### config.mk
export PLATFORM = ihp-sg13g2
export DESIGN_NAME = xdma_grant_manager_mc
export DESIGN_NICKNAME = d
export VERILOG_FILES = /design/src/rtl/xdma_pkg.sv /design/src/rtl/xdma_rr_arbiter.sv /design/src/rtl/xdma_grant_manager_mc.sv
export SDC_FILE = /design/constraint.sdc
export NUM_CORES = 1
export LEC_CHECK = 0
export BUFFER_PORTS_ARGS = -buffer_cell sg13g2_buf_2
export CORE_ASPECT_RATIO = 1.1
export CORE_MARGIN = 20
export CORE_UTILIZATION = 30
export DETAILED_ROUTE_END_ITERATION = 10
export GPL_TIMING_DRIVEN = 1
export HOLD_SLACK_MARGIN = 0.05
export PLACE_DENSITY = 0.61
export RECOVER_POWER = 25
export SYNTH_ARGS = -nofsm -noshare
export SYNTH_HDL_FRONTEND = slang
export SYNTH_SLANG_ARGS = --single-unit
### constraint.sdc
create_clock -name clk_i -period 6.99 [get_ports clk_i]
set_input_delay 0.699 -clock clk_i [delete_from_list [all_inputs] [get_ports clk_i]]
set_output_delay 0.699 -clock clk_i [all_outputs]
set_load 0.03 [all_outputs]
### src/rtl/xdma_pkg.sv
`default_nettype none
// ============================================================================
// Module      : xdma_pkg
// Description : Shared xDMA grant-manager types and constants.
// Revision    : 1.0
// ============================================================================
package xdma_pkg;

  localparam int unsigned c_addr_w = 32;

  localparam logic [c_addr_w-1:0] ClusterXDMAGRANTMMIOOffset = 32'h0002_0000;

  typedef struct packed {
    logic [7:0]          dma_id;
    logic [19:0]         dma_length;
    logic [1:0]          dma_type;
    logic [c_addr_w-1:0] src_addr;
    logic                ready_to_transfer;
  } xdma_from_remote_data_accompany_cfg_t;

  typedef struct packed {
    logic [7:0]          dma_id;
    logic [c_addr_w-1:0] from;
    logic [23:0]         reserved;
  } xdma_to_remote_grant_t;

  typedef struct packed {
    logic [7:0]          dma_id;
    logic [19:0]         dma_length;
    logic [1:0]          dma_type;
    logic [c_addr_w-1:0] remote_addr;
    logic                ready_to_transfer;
  } xdma_req_desc_t;

  typedef enum logic [1:0] {
    IDLE        = 2'd0,
    PENDING     = 2'd1,
    QUEUED      = 2'd2,
    WAIT_FINISH = 2'd3
  } xdma_chan_state_e;

endpackage
`default_nettype wire

### src/rtl/xdma_rr_arbiter.sv
`default_nettype none
// ============================================================================
// Module      : xdma_rr_arbiter
// Description : Round-robin arbiter; pointer moves past the winner on advance.
// Revision    : 1.0
// ============================================================================
module xdma_rr_arbiter #(
  parameter int unsigned NumChannels = 4,
  parameter int unsigned IdxWidth    = (NumChannels > 1) ? $clog2(NumChannels) : 1
) (
  input  logic                   clk_i,
  input  logic                   rst_i,
  input  logic [NumChannels-1:0] req_i,
  input  logic                   advance_i,
  output logic [NumChannels-1:0] gnt_o,
  output logic [IdxWidth-1:0]    idx_o,
  output logic                   valid_o
);

  logic [IdxWidth-1:0] r_ptr;
  logic [IdxWidth-1:0] w_pos;

  // Scan from the pointer upwards; the first requester found wins.
  always_comb begin
    gnt_o   = '0;
    idx_o   = '0;
    valid_o = 1'b0;
    w_pos   = '0;
    for (int unsigned i = 0; i < NumChannels; i++) begin
      w_pos = IdxWidth'((32'(r_ptr) + i) % NumChannels);
      if (!valid_o && req_i[w_pos]) begin
        gnt_o[w_pos] = 1'b1;
        idx_o        = w_pos;
        valid_o      = 1'b1;
      end
    end
  end

  always_ff @(posedge clk_i or posedge rst_i) begin
    if (rst_i) begin
      r_ptr <= '0;
    end else if (advance_i && valid_o) begin
      r_ptr <= (idx_o == IdxWidth'(NumChannels - 1)) ? '0 : idx_o + 1'b1;
    end
  end

endmodule
`default_nettype wire

### src/rtl/xdma_grant_manager_mc.sv
`default_nettype none
// ============================================================================
// Module      : xdma_grant_manager_mc
// Description : Multi-channel grant manager with a registered round-robin slot.
// Revision    : 1.0
// ============================================================================
module xdma_grant_manager_mc
  import xdma_pkg::*;
#(
  parameter int unsigned          NumChannels     = 4,
  parameter int unsigned          ChanIdxWidth    = (NumChannels > 1) ? $clog2(NumChannels) : 1,
  parameter int unsigned          CntWidth        = 16,
  parameter logic [c_addr_w-1:0]  GrantMmioOffset = ClusterXDMAGRANTMMIOOffset
) (
  input  logic                                                  clk_i,
  input  logic                                                  rst_i,
  input  xdma_from_remote_data_accompany_cfg_t [NumChannels-1:0] cfg_i,
  output xdma_req_desc_t                                        grant_desc_o,
  output xdma_to_remote_grant_t                                 grant_o,
  output logic [ChanIdxWidth-1:0]                               grant_chan_o,
  output logic                                                  grant_valid_o,
  input  logic                                                  grant_ready_i,
  output logic [NumChannels-1:0]                                chan_busy_o,
  output logic [CntWidth-1:0]                                   grant_cnt_o
);

  xdma_chan_state_e                     r_state [NumChannels];
  logic [NumChannels-1:0]               w_rtt;
  logic [NumChannels-1:0]               w_req;
  logic [NumChannels-1:0]               w_win;
  logic [ChanIdxWidth-1:0]              w_win_idx;
  logic                                 w_win_valid;
  logic                                 w_load;
  logic                                 w_hs;
  xdma_from_remote_data_accompany_cfg_t w_sel;

  assign w_hs   = grant_valid_o && grant_ready_i;
  assign w_load = !grant_valid_o || grant_ready_i;
  assign w_sel  = cfg_i[w_win_idx];

  xdma_rr_arbiter #(
    .NumChannels (NumChannels),
    .IdxWidth    (ChanIdxWidth)
  ) u_arb (
    .clk_i     (clk_i),
    .rst_i     (rst_i),
    .req_i     (w_req),
    .advance_i (w_load),
    .gnt_o     (w_win),
    .idx_o     (w_win_idx),
    .valid_o   (w_win_valid)
  );

  for (genvar c = 0; c < NumChannels; c++) begin : g_chan
    xdma_chan_state_e w_state_nxt;

    assign w_rtt[c]       = cfg_i[c].ready_to_transfer;
    // A revoked channel must not win, so rtt gates the request directly.
    assign w_req[c]       = (r_state[c] == PENDING) && w_rtt[c];
    assign chan_busy_o[c] = (r_state[c] != IDLE);

    always_comb begin
      w_state_nxt = r_state[c];
      unique case (r_state[c])
        IDLE:        if (w_rtt[c]) w_state_nxt = PENDING;
        PENDING: begin
          if (!w_rtt[c])             w_state_nxt = IDLE;
          else if (w_load && w_win[c]) w_state_nxt = QUEUED;
        end
        // Only the slot owner can be QUEUED, so any handshake is its own.
        QUEUED:      if (w_hs) w_state_nxt = WAIT_FINISH;
        WAIT_FINISH: if (!w_rtt[c]) w_state_nxt = IDLE;
        default:     w_state_nxt = IDLE;
      endcase
    end

    always_ff @(posedge clk_i or posedge rst_i) begin
      if (rst_i) r_state[c] <= IDLE;
      else       r_state[c] <= w_state_nxt;
    end
  end

  always_ff @(posedge clk_i or posedge rst_i) begin
    if (rst_i) begin
      grant_valid_o <= 1'b0;
      grant_desc_o  <= '0;
      grant_o       <= '0;
      grant_chan_o  <= '0;
    end else if (w_load) begin
      grant_valid_o <= w_win_valid;
      if (w_win_valid) begin
        grant_chan_o                   <= w_win_idx;
        grant_desc_o.dma_id            <= w_sel.dma_id;
        grant_desc_o.dma_length        <= w_sel.dma_length;
        grant_desc_o.dma_type          <= w_sel.dma_type;
        grant_desc_o.remote_addr       <= w_sel.src_addr + GrantMmioOffset;
        grant_desc_o.ready_to_transfer <= 1'b1;
        grant_o.dma_id                 <= w_sel.dma_id;
        grant_o.from                   <= w_sel.src_addr;
        grant_o.reserved               <= '0;
      end
    end
  end

  always_ff @(posedge clk_i or posedge rst_i) begin
    if (rst_i) begin
      grant_cnt_o <= '0;
    end else if (w_hs && (grant_cnt_o != '1)) begin
      grant_cnt_o <= grant_cnt_o + 1'b1;
    end
  end

endmodule
`default_nettype wire

After elaboration in Yosys (flattened, before gate mapping)
Index checks and enable logic that the tools add are counted.
- multiply operators: 0
- reduce and logical (&&, ||, !) cells: 36
- $add $sub $neg: 6
- shift-type cells: 0
- equality and inequality tests: 30
- multiplexer cells: 52
- magnitude comparators: 9
- bitwise operators: 3
- divide/modulo/power cells: 0
- operators with widths (cell ; count):
    63-bit binary-select mux with 2-bit select ; 1
    63-bit 2-to-1 mux ; 1
    2-bit 2-to-1 mux ; 22
    32-bit by 18-bit adder with 32-bit output, second input constant ; 1
    2-bit case mux with 4 select lines ; 4
    2-bit != test, second input constant ; 12
    2-bit == test, second input constant ; 9
    1-bit logical AND ; 18
    16-bit by 1-bit adder with 16-bit output, second input constant ; 1
    4-bit 2-to-1 mux ; 4
    16-bit != test, second input constant ; 1
    4-bit AND reduction ; 4
    2-bit by 3-bit less-than comparator with 1-bit output, second input constant ; 5
    1-bit 2-to-1 mux ; 12
    3-bit by 2-bit != test with 1-bit output, second input constant ; 4
    4-bit OR ; 3
    1-bit binary-select mux with 2-bit select ; 4
    1-bit demux with 2-bit select ; 4
    2-bit by 1-bit == test with 1-bit output, second input constant ; 4
    2-bit by 1-bit greater-or-equal comparator with 1-bit output, second input constant ; 4
    2-bit zero test ; 4
    2-bit nonzero test ; 4
    2-bit by 1-bit adder with 2-bit output, second input constant ; 2
    2-bit adder, second input constant ; 2
    other kinds (3) ; 6
- output and inout port bits: 150
- bits in latches: 0
- memories kept: 0
- memory bits (writable): 0
- word-level logic and storage cells: 150
- bits in registers: 124
- bits in read-only memories: 0

Depth between registers and ports, before layout
Gate-level depths: netlist of run 1.
- word-level depth: 18
- depth in mapped cells: 12

Cells and area by module
Synthesis of run 1 repeated with hierarchy kept, for this count alone.
- cells, all modules: 532
- area, all modules: 11519.4 sq um
- by module, submodules not included (module ; cells an instance ; sequential area each (sq um) ; times used ; area each (sq um)):
    xdma_grant_manager_mc ; 489 ; 5143.8 ; 1 ; 11045.9
    xdma_rr_arbiter ; 43 ; 98.0 ; 1 ; 473.5

Worst setup path before layout of run 1
No wires, ideal clock.
- kind: input -> register
- start point: input port cfg_i[0] (netlist name)
- end point: register grant_desc_o[42] (netlist name)
- stages on the path: 11
- path slack: 4.711 ns
- data arrival time: 2.157 ns
- setup time: 0.122 ns
- required time: 6.868 ns
- path buffers: 5
- cell sequence: nand3b_1 buf_4 o21ai_1 a21oi_1 o21ai_1 buf_8 buf_8 buf_4 buf_2 mux4_1 mux2_1
- word-level cells in the longest chain between the ends: 15
- RTL lines (item ; RTL line ; text):
    from (decl) ; xdma_grant_manager_mc.sv:17 ; input xdma_from_remote_data_accompany_cfg_t [NumChannels-1:0] cfg_i,
    1-bit logical AND * ; xdma_grant_manager_mc.sv:59 ; assign w_req[c] = (r_state[c] == PENDING) && w_rtt[c];
    1-bit binary-select mux with 2-bit select ; xdma_rr_arbiter.sv:31 ; if (!valid_o && req_i[w_pos]) begin
    1-bit 2-to-1 mux (not written as such) ; xdma_rr_arbiter.sv:31 ;
    1-bit 2-to-1 mux ; xdma_rr_arbiter.sv:31 ;
    1-bit zero test ; xdma_rr_arbiter.sv:31 ;
    1-bit logical AND ; xdma_rr_arbiter.sv:31 ;
    1-bit 2-to-1 mux ; xdma_rr_arbiter.sv:31 ;
    1-bit zero test ; xdma_rr_arbiter.sv:31 ;
    1-bit logical AND ; xdma_rr_arbiter.sv:31 ;
    1-bit 2-to-1 mux ; xdma_rr_arbiter.sv:31 ;
    1-bit zero test ; xdma_rr_arbiter.sv:31 ;
    1-bit logical AND ; xdma_rr_arbiter.sv:31 ;
    2-bit 2-to-1 mux ; xdma_rr_arbiter.sv:31 ;
    63-bit binary-select mux with 2-bit select ; xdma_grant_manager_mc.sv:39 ; assign w_sel = cfg_i[w_win_idx];
    63-bit 2-to-1 mux (not written as such) ; xdma_grant_manager_mc.sv:39 ;
    to (decl) ; xdma_grant_manager_mc.sv:18 ; output xdma_req_desc_t grant_desc_o,
Mark *: on every way between the ends. The rest lies on a longest branch, timed or not. The select of a mux whose other input is x is not followed.
A chain may end at the register's enable or synchronous reset.

Worst setup path after layout of run 1
- start point: input port cfg_i[63] (netlist name)
- end point: register grant_desc_o[3] (netlist name)
- word-level cells in the longest chain between the ends: 16
- RTL lines (item ; RTL line ; text):
    1-bit logical AND * ; xdma_grant_manager_mc.sv:59 ;
    1-bit binary-select mux with 2-bit select ; xdma_rr_arbiter.sv:31 ;
    1-bit 2-to-1 mux (not written as such) ; xdma_rr_arbiter.sv:31 ;
    1-bit 2-to-1 mux ; xdma_rr_arbiter.sv:31 ;
    1-bit zero test ; xdma_rr_arbiter.sv:31 ;
    1-bit logical AND ; xdma_rr_arbiter.sv:31 ;
    1-bit 2-to-1 mux ; xdma_rr_arbiter.sv:31 ;
    1-bit zero test ; xdma_rr_arbiter.sv:31 ;
    1-bit logical AND ; xdma_rr_arbiter.sv:31 ;
    1-bit 2-to-1 mux ; xdma_rr_arbiter.sv:31 ;
    1-bit zero test ; xdma_rr_arbiter.sv:31 ;
    1-bit logical AND ; xdma_rr_arbiter.sv:31 ;
    2-bit 2-to-1 mux ; xdma_rr_arbiter.sv:31 ;
    63-bit binary-select mux with 2-bit select ; xdma_grant_manager_mc.sv:39 ;
    63-bit 2-to-1 mux (not written as such) ; xdma_grant_manager_mc.sv:39 ;
    32-bit by 18-bit adder with 32-bit output ; xdma_grant_manager_mc.sv:96 ; grant_desc_o.remote_addr <= w_sel.src_addr + GrantMmioOffset;
Marked as above.

==> metrics.yaml, run 1 <==
core_sq_um: 37000
crit_path_end_kind: "register"
synth_area_sq_um: 11300
worstPathRequired_ns: 7.17
insertion_delay_ns: 0.30
synthDistinctLibCells: 29
fin_worst_skew_ns: 0.00375
gr-total-overflow: 0
layout_min_cycle_time_ns: 3.32
rsz0062_at_grt: "false"
fill_cells: 2218
io_buffers: 380
antenna_found_initial: 0
startpoint_type: "input port"
ys_ff_latch: 107
hold_path.class: "register to register"
die_w_microns: 225
fp.dieArea_sq_um: 55000
cts_buffers: 17
ys_seq_area_share_pct: 46.2
setup_violations: 0
timing.slew.headroom_pct: 78.0
cts-root-buf: "buf_8"
status: "finished, violations left"
hold_violations: 0
irDropWorstVdd_v: 0.00303
violations: "fanout limit"
cts_setup_buffers: 0
via_per_inst: 5.74
n_antenna_cell: 0
cp_max_fo: 8
grt_pass1_wl_microns: 47400
critical_path_class: "input port to register"
netlist_instances: 521
leakagePower_nw: 1470
dr_total_vias: 5248
grt_usage_pct: 7.91
synth_warnings: 1
io_pins: 405
rows: 53
grt_start_max_net_pins: 17
tritoncts: "built"
drt_pass1_iterations: 4
maxSlewViolCount: 0
drcViolationCount: 0
antenna_left: 0
p_per_area_nw_per_um2: 224
period_share_pct: 47.5
drive_above_1_share_pct: 40.3
drv_fanout: 1
nNetsFinal: 1166
ctsHtreeMaxLevel: 4
cts.clk_slew.worst_paths_ns: 0.03
well_tap_count: 0
worst_pin_slew_ns: 0.551
final_cells: 914
drtIter0Drc: 225
place_congestion: 0.665
dp_cells: 892
ctsHoldBuffers: 0
cts.path.max_buffers: 2
postLayoutCoreUtil_pct: 41.5
multi_input_area_sq_um: 5290
drv_cap: 0
crit_arrival_ns: 3.50
start_util_pct: 30.6
seq_area_sq_um: 5240
post_drt_wl_per_cell_microns: 36.7
placed_cell_area_sq_um: 14600
finalWirelength_microns: 33500
area_growth_syn_to_layout_pct: 35.4
syn_avg_cell_area_sq_um: 21.8
hpwlAfterDp_microns: 29100
tns_ns: 0
die_y_microns: 244
clock.fmax_mhz: 301
post_cts_resized: 0
final_cell_area_sq_um: 15400
grt_pass1_vias: 5966
clock-sinks: 107
## per-layer routing
layer,global-route usage (%),share of wire [%],wire [microns]
Metal5,0,0,0
Metal4,0,1.3,435
Metal3,14.3,50,16900
Metal2,17.6,48,16200
## logic make-up after synthesis
logic type / count (synthesis) / synth area share, %
mux: 121 / 30.3
flops: 107 / 46.2
buf+inv: 104 / 7.05
simple gates: 102 / 8.16
compound gates: 59 / 4.80
xor+xnor: 27 / 3.45
other cells: 1 / 0.0640
## synthesized netlist by cell type
cell / number / area (sq um)
mux4_1: 62 / 2360
nand2b_1: 5 / 45.4
mux2_1: 59 / 1070
buf_8: 2 / 47.2
nand4_1: 10 / 109
tielo: 1 / 7.26
and2_1: 4 / 36.3
nor3_2: 1 / 16.3
a21o_1: 1 / 12.7
xnor2_1: 22 / 319
inv_1: 19 / 103
buf_4: 5 / 72.6
nand3b_1: 6 / 76.2
nor2b_1: 6 / 54.4
o21ai_1: 33 / 299
nand3_1: 7 / 63.5
nor4_1: 4 / 43.5
nand2_1: 33 / 240
nor4_2: 2 / 43.5
nor3_1: 6 / 54.4
nor2_1: 13 / 94.3
a221oi_1: 1 / 14.5
dfrbpq_1: 107 / 5240
buf_2: 6 / 54.4
or2_1: 4 / 36.3
xor2_1: 5 / 72.6
and3_1: 1 / 12.7
a21oi_1: 24 / 218
buf_1: 72 / 523
## final timing paths
kind                             start                to  slack (ns)  depth (start not counted)
max in group asynchronous        rst_i       grant_o[43]        5.26                          6
min                        grant_o[51]       grant_o[51]        0.29                          2
min in group asynchronous        rst_i  grant_desc_o[16]        0.73                          2
min reg2reg                grant_o[51]       grant_o[51]        0.29                          2
max                          cfg_i[63]   grant_desc_o[3]        3.67                         11
max reg2reg                 r_state[5]   grant_desc_o[3]        3.92                         10
## worst max-delay path: stages
cell and delay [ns]:
buf_2 0.06, nand3b_1 0.27, o21ai_1 0.10, a21oi_1 0.08
o21ai_1 0.38, buf_1 0.39, buf_1 0.33, buf_1 0.35
buf_1 0.40, mux4_1 0.32, mux2_1 0.12
## report_power, final
group / internal (W) / switching (W) / total, W
Combinational: 0.000762 / 0.000811 / 0.00157
Sequential: 0.00121 / 0.000129 / 0.00134
Clock: 0.000345 / 0.000172 / 0.000518
Total: 0.00232 / 0.00111 / 0.00344
## registers in the layout, summed over array words and instances, names as in the netlist
name,count
u_arb.r_ptr,2
grant_valid_o,1
grant_o,23
grant_chan_o,2
grant_desc_o,55
r_state,8
grant_cnt_o,16
## cell usage in the layout, fill, tap and decap left out
cell type  Yosys  final
tielo          1     24
nor2_1        13     13
mux2_1        59     59
nor4_2         2      2
dfrbpq_1     107    107
buf_8          2      1
a21o_1         1      1
and3_1         1      1
nor4_1         4      4
nand2_1       33     33
a221oi_1       1      1
xor2_1         5      5
or2_1          4      4
buf_2          6    348
xnor2_1       22     22
buf_1         72     85
nor3_1         6      6
nor2b_1        6      6
and2_1         4      4
nand2b_1       5      5
nand3_1        7      7
nor3_2         1      1
nand4_1       10     10
a21oi_1       24     24
inv_1         19     24
buf_16         0     16
mux4_1        62     62
o21ai_1       33     33
nand3b_1       6      6
## stage by stage
stage	total power (W)	worst slack [ns]	hold WS, ns
6_report	0.00344	3.67	0.285
3_3_place_gp	0.00295	3.44	0.273
4_1_cts	0.00349	3.66	0.289
2_1_floorplan	0.00251	4.24	0.275
3_5_place_dp	0.00296	3.34	0.279
5_1_grt	0.00360	3.53	0.298
## layout make-up
| type | instances | area share (%) |
|---|---|---|
| clock buffers | 17 | 4.88 |
| clock inverters | 5 | 0.177 |
| flip-flops and latches | 107 | 34.1 |
| repair buffers | 433 | 24.6 |
| multi-input cells | 309 | 34.5 |
| inverters | 19 | 0.673 |
| tie cells | 24 | 1.13 |
Power figures use the tool's default switching activity.
==> run 2: changes to the inputs <==
Clock period 6.99 ns to 3.1 ns, I/O delays scaled along.
==> run 2 against run 1 <==
Combinational power increased by 130%; first-iteration DRC count is 13% lower; clock power up 130%; worst hold slack lost 0.085 ns; critical path depth is 1 lower; the run still ends with fanout limit unresolved; wire length shrank 0.24%.
==> metrics.yaml, run 2 (same netlist as run 1, synthesis figures left out) <==
hold_violations: 0
post-place-ws_ns: 0.403
hold_path.class: "input port to register"
antenna_left: 0
period_share_pct: 81.1
drv_fanout: 1
rows: 53
timing.slew.headroom_pct: 80.3
irDropWorstVdd_v: 0.00620
start_util_pct: 30.6
io_buffers: 380
nNetsFinal: 1171
dr_total_vias: 5223
drtIter0Drc: 195
insertion_delay_ns: 0.30
core_sq_um: 37000
tns_ns: 0
r2r-start: "r_state[4]"
hpwlAfterDp_microns: 28700
most-common-layout-cells: "354 x buf_2, 107 x dfrbpq_1, 84 x buf_1, 62 x mux4_1, 59 x mux2_1"
drcViolationCount: 0
die_y_microns: 244
violations: "fanout limit"
grt_pass1_vias: 5921
drv_cap: 0
drt_pass1_iterations: 4
area_growth_syn_to_layout_pct: 35.9
startpoint_type: "register"
die_w_microns: 225
gr-total-overflow: 0
tritoncts: "built"
io_pins: 405
crit_path_start: "r_state[4]"
setup_violations: 0
cts.path.max_buffers: 2
biggestRegsByFlops: "grant_desc_o x55, grant_o x23, grant_cnt_o x16"
grt_usage_pct: 7.97
critical_path_class: "register to register"
maxSlewViolCount: 0
finalWirelength_microns: 33400
crit_path_end_kind: "register"
layout_min_cycle_time_ns: 2.51
grt_pass1_wl_microns: 47800
min_from: "cfg_i[0]"
fin_worst_skew_ns: 0.00360
antenna_found_initial: 0
largest_reg_flops: 55
ctsHoldBuffers: 0
cts.clk_slew.worst_paths_ns: 0.03
fp.dieArea_sq_um: 55000
cts_buffers: 17
cts_setup_buffers: 0
n_antenna_cell: 0
crit_arrival_ns: 2.69
post_cts_resized: 0
well_tap_count: 0
grt_start_max_net_pins: 17
worstPathRequired_ns: 3.28
clock.fmax_mhz: 398
top_register: "grant_desc_o"
status: "finished, violations left"
post_drt_wl_per_cell_microns: 36.4
cts-root-buf: "buf_8"
cp_max_fo: 8
drive_above_1_share_pct: 40.7
rsz0062_at_grt: "false"
place_congestion: 0.657
clock-sinks: 107
ctsHtreeMaxLevel: 4
fin_ws_ns: 0.587
via_per_inst: 5.68
worst_pin_slew_ns: 0.493
p_per_area_nw_per_um2: 504
layout_commonest_cell: "buf_2"
leakagePower_nw: 1470
run 2: cell count changes in the layout (fill, tap and decap cells not counted):
| cell | change |
|---|---|
| buf_1 | -1 |
| buf_2 | +6 |
run 2: metrics by stage:
step	total power [W]	util [%]	instance area, sq um	cells	hold slack [ns]
floorplan	0.00565	-	11500	544	0.275
detailed placement	0.00669	39.7	14700	897	0.279
global placement	0.00667	39.7	14700	897	0.276
finish	0.00777	41.6	15400	919	0.200
CTS	0.00789	41.8	15500	919	0.175
global route	0.00816	41.6	15400	919	0.180
run 2: layout make-up:
type | instances | area [sq um]
Clock buffer | 17 | 749
Tie cell | 24 | 174
Inverter | 19 | 103
Fill cell | 2222 | 21600
Multi-Input combinational cell | 309 | 5290
Sequential cell | 107 | 5240
Timing Repair Buffer | 438 | 3820
Clock inverter | 5 | 27.2
run 2: path summary, 6_finish.rpt:
path                                         end  depth (start not counted)  slack, ns
worst max-delay path            grant_desc_o[17]                         10       0.59
worst min-delay path                  r_state[7]                          3       0.20
worst max register to register  grant_desc_o[17]                         10       0.59
worst min register to register       grant_o[47]                          2       0.28
max in group asynchronous       grant_desc_o[50]                          5       1.85
min in group asynchronous            grant_o[50]                          2       0.42
run 2: routing by layer:
layer   share of wire (%)  vias up  GRT usage (%)  wire length (microns)
Metal1                  -     2771              -                      -
Metal2                 49     2433           17.7                  16500
Metal3                 50       19           14.5                  16900
Metal4               0.27        0              0                     91
Metal5                  0        -              0                      0
run 2: critical path: stages, from the launching register on:
cell and delay, ns:
dfrbpq_1 0.21, nand3b_1 0.30, o21ai_1 0.10, a21oi_1 0.09, o21ai_1 0.13, buf_1 0.24, buf_2 0.27, buf_2 0.24
buf_1 0.36, mux4_1 0.33, mux2_1 0.12
run 2: report_power, final:
group,switching (W),internal [W]
Sequential,0.000288,0.00274
Combinational,0.00183,0.00173
Clock,0.000401,0.000777
Total,0.00252,0.00524
